`src/rtl/rd_fifo_pixel_reader.sv`:
```
`default_nettype none
// ============================================================================
// Module   : rd_fifo_pixel_reader
// Brief    : Raster timing generator that pops one 24-bit pixel per visible
//            clock from a standard (non-FWFT) FIFO, aligned with hsync/vsync/de.
// Revision : 1.0 - initial release
// ============================================================================
module rd_fifo_pixel_reader #(
    parameter int H_ACTIVE = 640,
    parameter int H_FP     = 16,
    parameter int H_SYNC   = 96,
    parameter int H_BP     = 48,
    parameter int V_ACTIVE = 480,
    parameter int V_FP     = 10,
    parameter int V_SYNC   = 2,
    parameter int V_BP     = 33,
    parameter bit SYNC_POL = 1'b0
) (
    input  logic        clk,
    input  logic        rst_n,
    input  logic        enable,
    input  logic [23:0] fifo_dout,
    input  logic        fifo_empty,
    output logic        fifo_rd_en,
    output logic [23:0] fifo_data_rd,
    output logic        hsync,
    output logic        vsync,
    output logic        de,
    output logic        frame_start,
    output logic        underflow
);

    localparam int c_h_total = H_ACTIVE + H_FP + H_SYNC + H_BP;
    localparam int c_v_total = V_ACTIVE + V_FP + V_SYNC + V_BP;
    localparam int c_hw      = (c_h_total > 1) ? $clog2(c_h_total) : 1;
    localparam int c_vw      = (c_v_total > 1) ? $clog2(c_v_total) : 1;

    localparam logic [c_hw-1:0] c_h_last     = c_hw'(c_h_total - 1);
    localparam logic [c_hw-1:0] c_h_act      = c_hw'(H_ACTIVE);
    localparam logic [c_hw-1:0] c_hs_start   = c_hw'(H_ACTIVE + H_FP);
    localparam logic [c_hw-1:0] c_hs_end     = c_hw'(H_ACTIVE + H_FP + H_SYNC);
    localparam logic [c_vw-1:0] c_v_last     = c_vw'(c_v_total - 1);
    localparam logic [c_vw-1:0] c_v_act      = c_vw'(V_ACTIVE);
    localparam logic [c_vw-1:0] c_vs_start   = c_vw'(V_ACTIVE + V_FP);
    localparam logic [c_vw-1:0] c_vs_end     = c_vw'(V_ACTIVE + V_FP + V_SYNC);

    localparam logic [1:0] c_st_idle  = 2'd0;
    localparam logic [1:0] c_st_prime = 2'd1;
    localparam logic [1:0] c_st_run   = 2'd2;

    logic [1:0]      r_state;
    logic [1:0]      w_state_nxt;
    logic [c_hw-1:0] r_h_cnt;
    logic [c_vw-1:0] r_v_cnt;

    logic w_run;
    logic w_active;
    logic w_pop;
    logic w_starve;
    logic w_hsync_on;
    logic w_vsync_on;
    logic w_first;
    logic w_h_last;
    logic w_v_last;

    logic r_pop_q;
    logic r_de;
    logic r_hsync;
    logic r_vsync;
    logic r_frame_start;
    logic r_underflow;

    // State register
    always_ff @(posedge clk) begin
        if (!rst_n) begin
            r_state <= c_st_idle;
        end else begin
            r_state <= w_state_nxt;
        end
    end

    // Next-state logic; enable is only honoured at the frame boundary while running
    always_comb begin
        w_state_nxt = r_state;
        case (r_state)
            c_st_idle:  if (enable)      w_state_nxt = c_st_prime;
            c_st_prime: if (!fifo_empty) w_state_nxt = c_st_run;
            c_st_run:   if (w_h_last && w_v_last && !enable) w_state_nxt = c_st_idle;
            default:    w_state_nxt = c_st_idle;
        endcase
    end

    // Output / decode logic
    always_comb begin
        w_run      = (r_state == c_st_run);
        w_h_last   = (r_h_cnt == c_h_last);
        w_v_last   = (r_v_cnt == c_v_last);
        w_active   = (r_h_cnt < c_h_act) && (r_v_cnt < c_v_act);
        w_pop      = rst_n && w_run && w_active && !fifo_empty;
        w_starve   = w_run && w_active && fifo_empty;
        w_hsync_on = w_run && (r_h_cnt >= c_hs_start) && (r_h_cnt < c_hs_end);
        w_vsync_on = w_run && (r_v_cnt >= c_vs_start) && (r_v_cnt < c_vs_end);
        w_first    = w_run && (r_h_cnt == '0) && (r_v_cnt == '0);
    end

    // Raster counters free-run only in RUN; held at the origin otherwise
    always_ff @(posedge clk) begin
        if (!rst_n || !w_run) begin
            r_h_cnt <= '0;
            r_v_cnt <= '0;
        end else if (w_h_last) begin
            r_h_cnt <= '0;
            r_v_cnt <= w_v_last ? '0 : r_v_cnt + 1'b1;
        end else begin
            r_h_cnt <= r_h_cnt + 1'b1;
        end
    end

    // One-clock pipeline matching the FIFO read latency
    always_ff @(posedge clk) begin
        if (!rst_n) begin
            r_pop_q       <= 1'b0;
            r_de          <= 1'b0;
            r_hsync       <= ~SYNC_POL;
            r_vsync       <= ~SYNC_POL;
            r_frame_start <= 1'b0;
            r_underflow   <= 1'b0;
        end else begin
            r_pop_q       <= w_pop;
            r_de          <= w_run && w_active;
            r_hsync       <= w_hsync_on ? SYNC_POL : ~SYNC_POL;
            r_vsync       <= w_vsync_on ? SYNC_POL : ~SYNC_POL;
            r_frame_start <= w_first;
            if (w_starve) begin
                r_underflow <= 1'b1;
            end
        end
    end

    // FIFO output register already holds the popped word; starved or blank slots read black
    assign fifo_rd_en   = w_pop;
    assign fifo_data_rd = r_pop_q ? fifo_dout : 24'h000000;
    assign hsync        = r_hsync;
    assign vsync        = r_vsync;
    assign de           = r_de;
    assign frame_start  = r_frame_start;
    assign underflow    = r_underflow;

endmodule
`default_nettype wire
```
`config.mk`:
```
export PLATFORM = ihp-sg13g2
export DESIGN_NAME = rd_fifo_pixel_reader
export DESIGN_NICKNAME = d
export VERILOG_FILES = /design/src/rtl/rd_fifo_pixel_reader.sv
export SDC_FILE = /design/constraint.sdc
export NUM_CORES = 1
export LEC_CHECK = 0
export ABC_AREA = 1
export BUFFER_PORTS_ARGS = -buffer_cell sg13g2_buf_2
export CAP_MARGIN = 0
export CORE_ASPECT_RATIO = 0.8
export CORE_UTILIZATION = 40
export CTS_CLUSTER_DIAMETER = 80
export DETAILED_ROUTE_END_ITERATION = 12
export GPL_TIMING_DRIVEN = 0
export PLACE_DENSITY = 0.65
export SETUP_SLACK_MARGIN = 0.2
export SLEW_MARGIN = 20
export SYNTH_ARGS = -nofsm -noshare
export SYNTH_HDL_FRONTEND = slang
export SYNTH_SLANG_ARGS = --single-unit
```
`constraint.sdc`:
```
create_clock -name clk -period 2.3 [get_ports clk]
set_input_delay 0.46 -clock clk [delete_from_list [all_inputs] [get_ports clk]]
set_output_delay 0.46 -clock clk [all_outputs]
set_load 0.01 [all_outputs]
```
**Word level (Yosys, flattened, before mapping)**

Index checks and enable logic that the tools add are counted.

- Add/sub/neg operators: 2
- Order comparisons: 6
- Equal/unequal tests: 7
- Muxes and demuxes: 8
- Reductions and logical operators: 24

Operator list:

| cell | count |
|---|---|
| $mux W24 | 1 |
| $add A10 B1 Y10 const B | 2 |
| $eq A10 B10 Y1 const B | 2 |
| $logic_not A10 Y1 | 2 |
| $lt A10 B10 Y1 const B | 2 |
| $lt A10 B9 Y1 const B | 2 |
| $logic_and A1 B1 Y1 | 14 |
| $ge A10 B10 Y1 const B | 1 |
| $ge A10 B9 Y1 const B | 1 |
| $mux W10 | 1 |
| $mux W2 | 3 |
| $pmux W2 S3 | 1 |
| $logic_not A1 Y1 | 4 |
| $ne A2 B2 Y1 const B | 2 |
| $reduce_and A3 Y1 | 1 |
| $eq A2 B1 Y1 const B | 1 |
| $eq A2 B2 Y1 const B | 1 |
| $logic_not A2 Y1 | 1 |
| $mux W1 | 2 |
| $ne A2 B1 Y1 const B | 1 |
| $reduce_or A2 Y1 | 1 |
| $logic_or A1 B1 Y1 | 1 |

- Flip-flop bits (word level): 28
- Input port bits: 28
- Output and inout bits: 30
- Logic and storage cells: 56

**Logic depth before layout (Yosys ltp)**

Gate-level depths: netlist (run 1).

- Depth after elaboration: 5
- Mapped depth: 9
- Gate-level depth less buffers: 9

**Worst setup path before layout (run 1)**

OpenSTA, ideal clock, no wires.

- Kind: input-to-output
- Start point: input port rst_n
- End point: output port fifo_rd_en
- Arrival: 0.952 ns
- Data required time: 1.840 ns
- Path slack: 0.888 ns
- Cell stages on the path: 4
- Buffers on the path: 0
- Cell sequence: inv_1 nor2_2 inv_1 nor3_1

- Word-level cells in the longest chain between the ends: 3

RTL lines:

| item | RTL line | RTL |
|---|---|---|
| from (decl) | 20 | `input logic rst_n,` |
| $logic_and A1 B1 Y1 (3 in series) | 99 | `w_pop = rst_n && w_run && w_active && !fifo_empty;` |
| to (decl) | 24 | `output logic fifo_rd_en,` |

No other way between the ends.

**Final worst setup path (run 1)**

Ends and elaborated chain as after synthesis.

==> results.py, run 1 <==
metrics = {
    "finish": {
        "final_cell_mix": "buf_2, inv_1, nand2_1, dfrbpq_1, tiehi",
        "fin_util_pct": 54.39,
        "fin_nets": 339,
        "drive_gt1_share_pct": 23.95,
        "diodes": 0,
        "stdcell_area_um2": 3656,
        "syn_to_final_growth_pct": 28.67,
        "final_common_cell": "buf_2",
        "fillers": 399,
    },
    "timing": {
        "drv_fanout": 0,
        "setup_violations": 0,
        "finalHoldViolCount": 0,
        "fin_crit_ns": 1.724,
        "maxSlewViolCount": 0,
        "fin_crit_sh_pct": 74.96,
        "rsz0062_at_grt": "false",
        "fmax_ghz": 0.5800,
        "tns_ns": 0,
        "max-slew-margin-rel_pct": 92.80,
        "skew_ns": 0.003981,
        "worst_pin_slew_ns": 0.1806,
    },
    "setup_path": {
        "end_kind": "output port",
        "ff2ff_setup_slack_ns": 0.93,
        "cp_cell_sequence": "buf_2, inv_1, nor2_2, inv_1, buf_1, nor3_1, buf_2",
        "required_ns": 1.84,
        "worst-path-buf-inv": 5,
        "cp_slowest_cell": "nor2_2",
        "arrival_ns": 1.26,
        "path_class": "input pin to output port",
        "crit_path_max_fanout": 8,
        "crit_family": "buffers and inverters",
        "slowest_delay_ns": 0.17,
        "cp-start-kind": "input pin",
    },
    "drt": {
        "drc": 0,
        "firstDrtPassIters": 4,
        "dr_total_vias": 1481,
        "metal3WireLength_um": 3118,
        "viasPerCell": 4.793,
        "ant_nets": 0,
        "route.metal4.wl_um": 37,
        "top_layer_used": "Metal4",
        "drt-total-wl_um": 5425,
        "drtIter0Drc": 69,
        "wl_metal2_um": 2269,
        "routedWlPerCell_um": 17.56,
    },
    "cts": {
        "clock_path_buffers": 2,
        "path_clk_slew_ns": 0.05,
        "clkLatencyLatePin_ns": 0.19,
        "cts.sinks": 28,
        "cts_tree": "built",
        "cts_resized": 0,
        "cts_setup_buffers": 0,
        "h-tree-depth": 2,
        "cts_root_buf": "buf_4",
        "cts_buffers": 5,
        "hold_buffers": 0,
    },
    "floorplan": {
        "initial_utilization_pct": 42.27,
        "die_x_um": 129.2,
        "io_pins": 58,
        "n_tap_cell": 0,
        "die_h_um": 110.4,
        "core_area_um2": 6722,
        "num_rows": 19,
        "die_area_um2": 14270,
    },
    "yosys": {
        "seq_area_frac_synth_pct": 48.28,
        "ys_types": 24,
        "synth_area_leaders": "dfrbpq_1, nand2_1, inv_1, nor3_1, nor2_1",
        "yosysTopAreaCellShare_pct": 48.28,
        "synth-seq-cells": 28,
        "syn_inst": 216,
        "netlist_area_um2": 2841,
        "avgSynthCellArea_um2": 13.15,
        "synth_ff_type": "dfrbpq_1",
        "yosysWarningCount": 1,
        "synth_top_cell_by_area": "dfrbpq_1",
    },
    "pwr": {
        "pwr_density_cell_nw_per_um2": 238.9,
        "seqPwrFrac_pct": 75.5,
        "intPower_uw": 757.5,
        "p_leak_nw": 204.5,
        "vdd_drop_max_v": 0.002743,
        "p_sw_share_pct": 13.24,
        "combPwrFrac_pct": 4.8,
        "clock_power_share_pct": 19.7,
        "power_uw": 873.4,
        "netSwitchingPower_uw": 115.6,
    },
    "placement": {
        "io_buffers": 57,
        "hpwl_um": 4655,
        "gp_congestion": 0.4355,
        "place_area_um2": 3583,
    },
    "grt": {
        "antenna_found_initial": 0,
        "grt_pass1_wl_um": 8568,
        "grt_pass1_vias": 1487,
        "grt_remaining_overflow": 0,
        "grt_start_max_net_pins": 9,
        "track_usage_pct": 5.306,
    },
    "worst_hold_path": {
        "hold_class": "flop to flop",
    },
    "outcome": {
        "status": "finished clean",
    },
    "flow_run": {
        "cap_violations": 0,
    },
}
==> through the flow <==
stage	setup WS [ns]	cells	hold slack [ns]
finish	0.5759	309	0.2912
global route	0.4575	309	0.3180
CTS	0.5507	309	0.2959
detailed placement	0.5568	304	0.2840
global placement	0.6002	300	0.2725
floorplan	0.8884	243	0.2579
==> final cells by class <==
class	count	area (um^2)	share of cell area, %
Sequential cell	28	1372	37.52
Multi-Input combinational cell	133	1161	31.76
Timing Repair Buffer	61	546.1	14.94
Inverter	51	279.4	7.643
Tie cell	28	203.2	5.558
Clock buffer	5	72.58	1.985
Buffer	3	21.77	0.5955
==> sequential cells by signal, indices dropped and copies added, names as in the netlist <==
signal and count:
vsync 1, frame_start 1, hsync 1, de 1, r_h_cnt 10, underflow 1
r_v_cnt 10, r_pop_q 1, r_state 2
==> power by group through the flow <==
stage                     clock, mW  sequential [mW]  combinational, mW
final                         0.172            0.659             0.0417
after detailed placement          0            0.668             0.0413
after CTS                     0.181            0.659             0.0415
after global placement            0            0.668             0.0399
after global routing          0.202            0.658             0.0467
after floorplan                   0            0.668             0.0174
==> cell usage after synthesis (3+ instances only) <==
library cell,number
inv_1,50
nor2_1,27
nand3b_1,3
buf_1,3
nand3_1,4
nor3_1,24
and2_1,3
nand4_1,3
nand2_1,41
a21oi_1,5
o21ai_1,4
dfrbpq_1,28
nand2_2,5
nor3_2,3
==> kinds of logic after synthesis <==
logic type | synth area share, %
flops | 48.28
other cells | 0.2554
buf+inv | 10.60
simple gates | 37.48
compound gates | 2.874
xor+xnor | 0.5109
==> per-layer routing <==
layer   vias to the layer above  GRT usage [%]
Metal5                        -              0
Metal4                        0              0
Metal3                        8          10.32
Metal1                      837              -
Metal2                      636          10.89
==> worst paths after layout <==
path / start / cells after the start / to
worst max-delay path: rst_n / 7 / fifo_rd_en
worst min-delay path: r_h_cnt[0] / 1 / r_h_cnt[0]
worst max register to register: r_h_cnt[0] / 10 / r_v_cnt[2]
worst min register to register: r_h_cnt[0] / 1 / r_h_cnt[0]
Note: power is estimated with default switching activity, not from simulation.
==> run 2, diff against run 1 <==
clock period = 1.6 ns   (was 2.3 ns; I/O delays follow)
==> results.py, run 2 (synthesis results as in run 1) <==
metrics = {
    "finish": {
        "largestRegisters": "r_h_cnt (10), r_v_cnt (10), r_state (2)",
        "fin_nets": 345,
        "final-seq-area_um2": 1372,
        "final_cell_mix": "buf_2, inv_1, nand2_1, dfrbpq_1, tiehi",
        "final_cells": 315,
        "drive_gt1_share_pct": 26.03,
        "syn_to_final_growth_pct": 31.74,
        "stdcell_area_um2": 3743,
        "diodes": 0,
        "multiInputGateArea_um2": 1187,
        "fillers": 392,
        "final_common_cell": "buf_2",
    },
    "floorplan": {
        "die_x_um": 129.2,
        "die_area_um2": 14270,
        "die_h_um": 110.4,
        "initial_utilization_pct": 42.27,
        "core_area_um2": 6722,
        "io_pins": 58,
        "n_tap_cell": 0,
        "num_rows": 19,
    },
    "timing": {
        "post-route-worst-setup-slack_ns": 0.2946,
        "rsz0062_at_grt": "false",
        "worst_pin_slew_ns": 0.1791,
        "skew_ns": 0.004047,
        "maxSlewViolCount": 0,
        "max-slew-margin-rel_pct": 92.86,
        "fmax_ghz": 0.7661,
        "fin_crit_ns": 1.305,
        "finalHoldViolCount": 0,
        "drv_fanout": 0,
        "setup_violations": 0,
        "tns_ns": 0,
        "fin_crit_sh_pct": 81.59,
    },
    "flow_run": {
        "cap_violations": 0,
    },
    "drt": {
        "firstDrtPassIters": 4,
        "route.metal4.wl_um": 59,
        "ant_nets": 0,
        "drt-total-wl_um": 5694,
        "metal3WireLength_um": 3206,
        "drtIter0Drc": 97,
        "viasPerCell": 4.838,
        "wl_metal2_um": 2428,
        "drc": 0,
        "routedWlPerCell_um": 18.08,
        "dr_total_vias": 1524,
    },
    "grt": {
        "use_metal4_pct": 0,
        "antenna_found_initial": 0,
        "grt-busiest-layer": "Metal2",
        "grt_pass1_wl_um": 8668,
        "grt_start_max_net_pins": 9,
        "grt_pass1_vias": 1490,
        "grtUsagemetal3_pct": 10.42,
        "track_usage_pct": 5.392,
        "grt_remaining_overflow": 0,
        "use_metal2_pct": 11.15,
    },
    "setup_path": {
        "ff2ff_setup_slack_ns": 0.36,
        "startpoint": "r_state[1]",
        "endpoint": "fifo_rd_en",
        "cp_cell_sequence": "inv_1, nor2_2, inv_1, nor2_2, inv_2, buf_4, nor3_2, buf_2",
        "crit_family": "buffers and inverters",
        "cp-start-kind": "flop",
        "worst-path-buf-inv": 5,
        "crit_path_max_fanout": 8,
        "rr_worst_depth": 8,
        "path_class": "flop to output port",
        "reg2reg_to": "r_v_cnt[9]",
        "slowest_delay_ns": 0.18,
        "cp_slowest_cell": "dfrbpq_1",
        "regToRegStartpoint": "r_h_cnt[0]",
        "cp_num_cells": 8,
        "arrival_ns": 0.99,
        "end_kind": "output port",
        "required_ns": 1.28,
    },
    "cts": {
        "path_clk_slew_ns": 0.05,
        "cts_buffers": 5,
        "clock_path_buffers": 2,
        "h-tree-depth": 2,
        "cts_tree": "built",
        "cts.sinks": 28,
        "cts_root_buf": "buf_4",
        "hold_buffers": 0,
        "clkLatencyLatePin_ns": 0.19,
    },
    "placement": {
        "dp_cells": 304,
        "place_area_um2": 3583,
        "place_ws_ns": 0.1368,
        "hpwl_um": 4655,
        "gp_congestion": 0.4355,
        "io_buffers": 57,
    },
    "outcome": {
        "status": "finished clean",
    },
    "pwr": {
        "vdd_drop_max_v": 0.003942,
        "p_leak_nw": 200.9,
        "pwr_density_cell_nw_per_um2": 335.9,
    },
    "worst_hold_path": {
        "hold_class": "flop to flop",
    },
}
## run 2: worst register-to-register path: stages, from the launching register on
cell and delay (ns):
dfrbpq_1 0.21, nand2_2 0.07, nor2b_2 0.09, nand3_1 0.19, buf_1 0.12, nor3_2 0.15
nand3_1 0.14, nand2_1 0.05, nor2b_1 0.10
## run 2: layout make-up
class                      count  area share, %
inverter                      51          7.513
buffer                         3         0.5817
multi-input combinational    133          31.70
tie                           28          5.429
clock buffer                   5          1.939
sequential                    28          36.65
timing repair buffer          67          16.19
## run 2: worst min path at each step
stage                          start    endpoint  cells after the start  slack (ns)
after floorplan           r_h_cnt[0]  r_h_cnt[0]                      1        0.26
after global placement    r_h_cnt[0]  r_h_cnt[0]                      1        0.27
after detailed placement  r_h_cnt[0]  r_h_cnt[0]                      1        0.28
after CTS                 fifo_empty     r_pop_q                      2        0.28
after global routing      fifo_empty     r_pop_q                      2        0.28
final                     r_h_cnt[0]  r_h_cnt[0]                      1        0.29
## run 2: metrics by stage
step / hold slack (ns) / power, mW / utilization, %
after floorplan: 0.2579 / 0.9855 / -
after global placement: 0.2725 / 1.017 / 52.87
after detailed placement: 0.2840 / 1.020 / 53.31
after CTS: 0.2754 / 1.269 / 54.66
after global routing: 0.2784 / 1.306 / 55.68
final: 0.2910 / 1.257 / 55.68
## run 2: repair_timing
item | 4_1_cts | 5_1_grt
setup buffers | 1 | 5
endpoints found under the setup margin | 1 | 12
pin swaps | 1 | 3
resized for setup | 3 | 5
## run 2: routing by layer
metal | share of wire (%) | up-vias
Metal5 | 0 | -
Metal3 | 56 | 12
Metal1 | - | 851
Metal2 | 43 | 661
Metal4 | 1.0 | 0
## run 2: power breakdown
group | switching (mW) | internal [mW]
combinational | 0.0327 | 0.0293
sequential | 0.00261 | 0.945
clock | 0.132 | 0.115
==> run 3, diff against run 2 <==
clock period = 1.32 ns   (was 1.6 ns; I/O delays follow)
==> results.py, run 3 (synthesis results as in run 1) <==
metrics = {
    "timing": {
        "finalHoldViolCount": 0,
        "fmax_ghz": 0.8074,
        "fin_crit_ns": 1.239,
        "maxSlewViolCount": 0,
        "setup_violations": 0,
        "drv_fanout": 0,
        "max-slew-margin-rel_pct": 92.42,
        "worst_pin_slew_ns": 0.1900,
        "skew_ns": 0.002635,
        "post-route-worst-setup-slack_ns": 0.08146,
        "rsz0062_at_grt": "true",
        "fin_crit_sh_pct": 93.83,
        "tns_ns": 0,
    },
    "floorplan": {
        "die_area_um2": 14270,
        "io_pins": 58,
        "core_area_um2": 6722,
        "die_x_um": 129.2,
        "n_tap_cell": 0,
        "initial_utilization_pct": 42.27,
        "num_rows": 19,
        "die_h_um": 110.4,
    },
    "setup_path": {
        "cp_cell_sequence": "inv_2, nor2_2, buf_1, buf_1, buf_1, buf_1, buf_1, buf_1, buf_1, buf_1, buf_1, buf_1, buf_1, o21ai_1, a21oi_1",
        "required_ns": 1.39,
        "worst-path-buf-inv": 12,
        "regToRegStartpoint": "r_state[1]",
        "cp_slowest_cell": "dfrbpq_1",
        "end_kind": "flop",
        "slowest_delay_ns": 0.19,
        "path_class": "flop to flop",
        "startpoint": "r_state[1]",
        "arrival_ns": 1.31,
        "cp_common_cell": "buf_1",
        "cp-start-kind": "flop",
        "crit_path_max_fanout": 2,
        "crit_family": "buffers and inverters",
    },
    "drt": {
        "ant_nets": 0,
        "dr_total_vias": 1740,
        "routedWlPerCell_um": 18.18,
        "drt-total-wl_um": 6619,
        "drtIter0Drc": 129,
        "drc": 0,
        "firstDrtPassIters": 4,
        "viasPerCell": 4.780,
    },
    "cts": {
        "clkLatencyLatePin_ns": 0.19,
        "cts_root_buf": "buf_4",
        "path_clk_slew_ns": 0.05,
        "cts_tree": "built",
        "cts.sinks": 28,
        "cts_buffers": 5,
        "clock_path_buffers": 2,
        "h-tree-depth": 2,
    },
    "finish": {
        "largestRegisters": "r_h_cnt (10), r_v_cnt (10), r_state (2)",
        "diodes": 0,
        "final_common_cell": "buf_2",
        "syn_to_final_growth_pct": 56.64,
        "final-seq-area_um2": 1384,
        "fillers": 328,
        "drive_gt1_share_pct": 37.36,
        "stdcell_area_um2": 4451,
        "fin_nets": 394,
        "final_cell_mix": "buf_2, inv_1, buf_1, nand2_1, tiehi",
        "multiInputGateArea_um2": 1330,
        "final_cells": 364,
    },
    "placement": {
        "place_ws_ns": -0.05070,
        "dp_cells": 304,
        "io_buffers": 57,
        "gp_congestion": 0.4355,
        "place_area_um2": 3583,
        "hpwl_um": 4655,
    },
    "grt": {
        "grt_remaining_overflow": 0,
        "grt_pass1_vias": 1635,
        "grt_pass1_wl_um": 9468,
        "track_usage_pct": 5.866,
        "grt_start_max_net_pins": 9,
        "antenna_found_initial": 0,
    },
    "pwr": {
        "p_leak_nw": 172.8,
        "pwr_density_cell_nw_per_um2": 349.8,
        "power_mw": 1.557,
        "vdd_drop_max_v": 0.003121,
    },
    "worst_hold_path": {
        "hold_class": "input pin to flop",
        "hold_path.startpoint": "fifo_empty",
    },
    "flow_run": {
        "cap_violations": 0,
    },
    "outcome": {
        "status": "finished clean",
    },
}
==> run 3: worst register-to-register path, stage by stage, from the launching register on <==
cell,delay [ns]
dfrbpq_1,0.19
inv_2,0.04
nor2_2,0.06
buf_1,0.08
buf_1,0.06
buf_1,0.06
buf_1,0.06
buf_1,0.06
buf_1,0.06
buf_1,0.06
buf_1,0.06
buf_1,0.06
buf_1,0.06
buf_1,0.06
o21ai_1,0.06
a21oi_1,0.08
==> run 3: repair_timing <==
item                                    in CTS  in global routing
hold buffers                                 0                  0
resized for setup                           29                 47
endpoints found under the setup margin      35                 36
hold endpoints to repair                     0                  0
cloned                                       0                  0
pin swaps                                   10                 13
setup buffers                               32                 23
==> run 3: area by class of cell <==
class / instances / area share (%)
multi-input combinational: 133 / 29.88
tie: 28 / 4.566
buffer: 3 / 1.590
inverter: 51 / 6.523
sequential: 28 / 31.10
clock buffer: 5 / 1.631
timing repair buffer: 116 / 24.70
==> run 3: per-layer routing <==
layer   wire length, um  track usage (%)
Metal3             3425            10.96
Metal2             2992            12.60
Metal4              201                0
Metal5                0                0
==> run 3: worst paths after layout <==
path / end / slack [ns] / depth (start not counted)
setup / recovery: r_state[1] / 0.08 / 15
hold reg to reg: r_v_cnt[8] / 0.31 / 2
setup reg to reg: r_state[1] / 0.08 / 15
hold / removal: r_pop_q / 0.23 / 2
==> run 3: stage by stage <==
step / hold slack, ns / utilization, %
6_report: 0.2331 / 66.21
5_1_grt: 0.2200 / 66.21
4_1_cts: 0.2238 / 59.62
3_5_place_dp: 0.2840 / 53.31
3_3_place_gp: 0.2725 / 52.87
2_1_floorplan: 0.2579 / -
==> run 3: power by group <==
group / switching (mW) / internal, mW
Clock: 0.159 / 0.140
Combinational: 0.0491 / 0.0576
Sequential: 0.00345 / 1.15
Total: 0.211 / 1.35
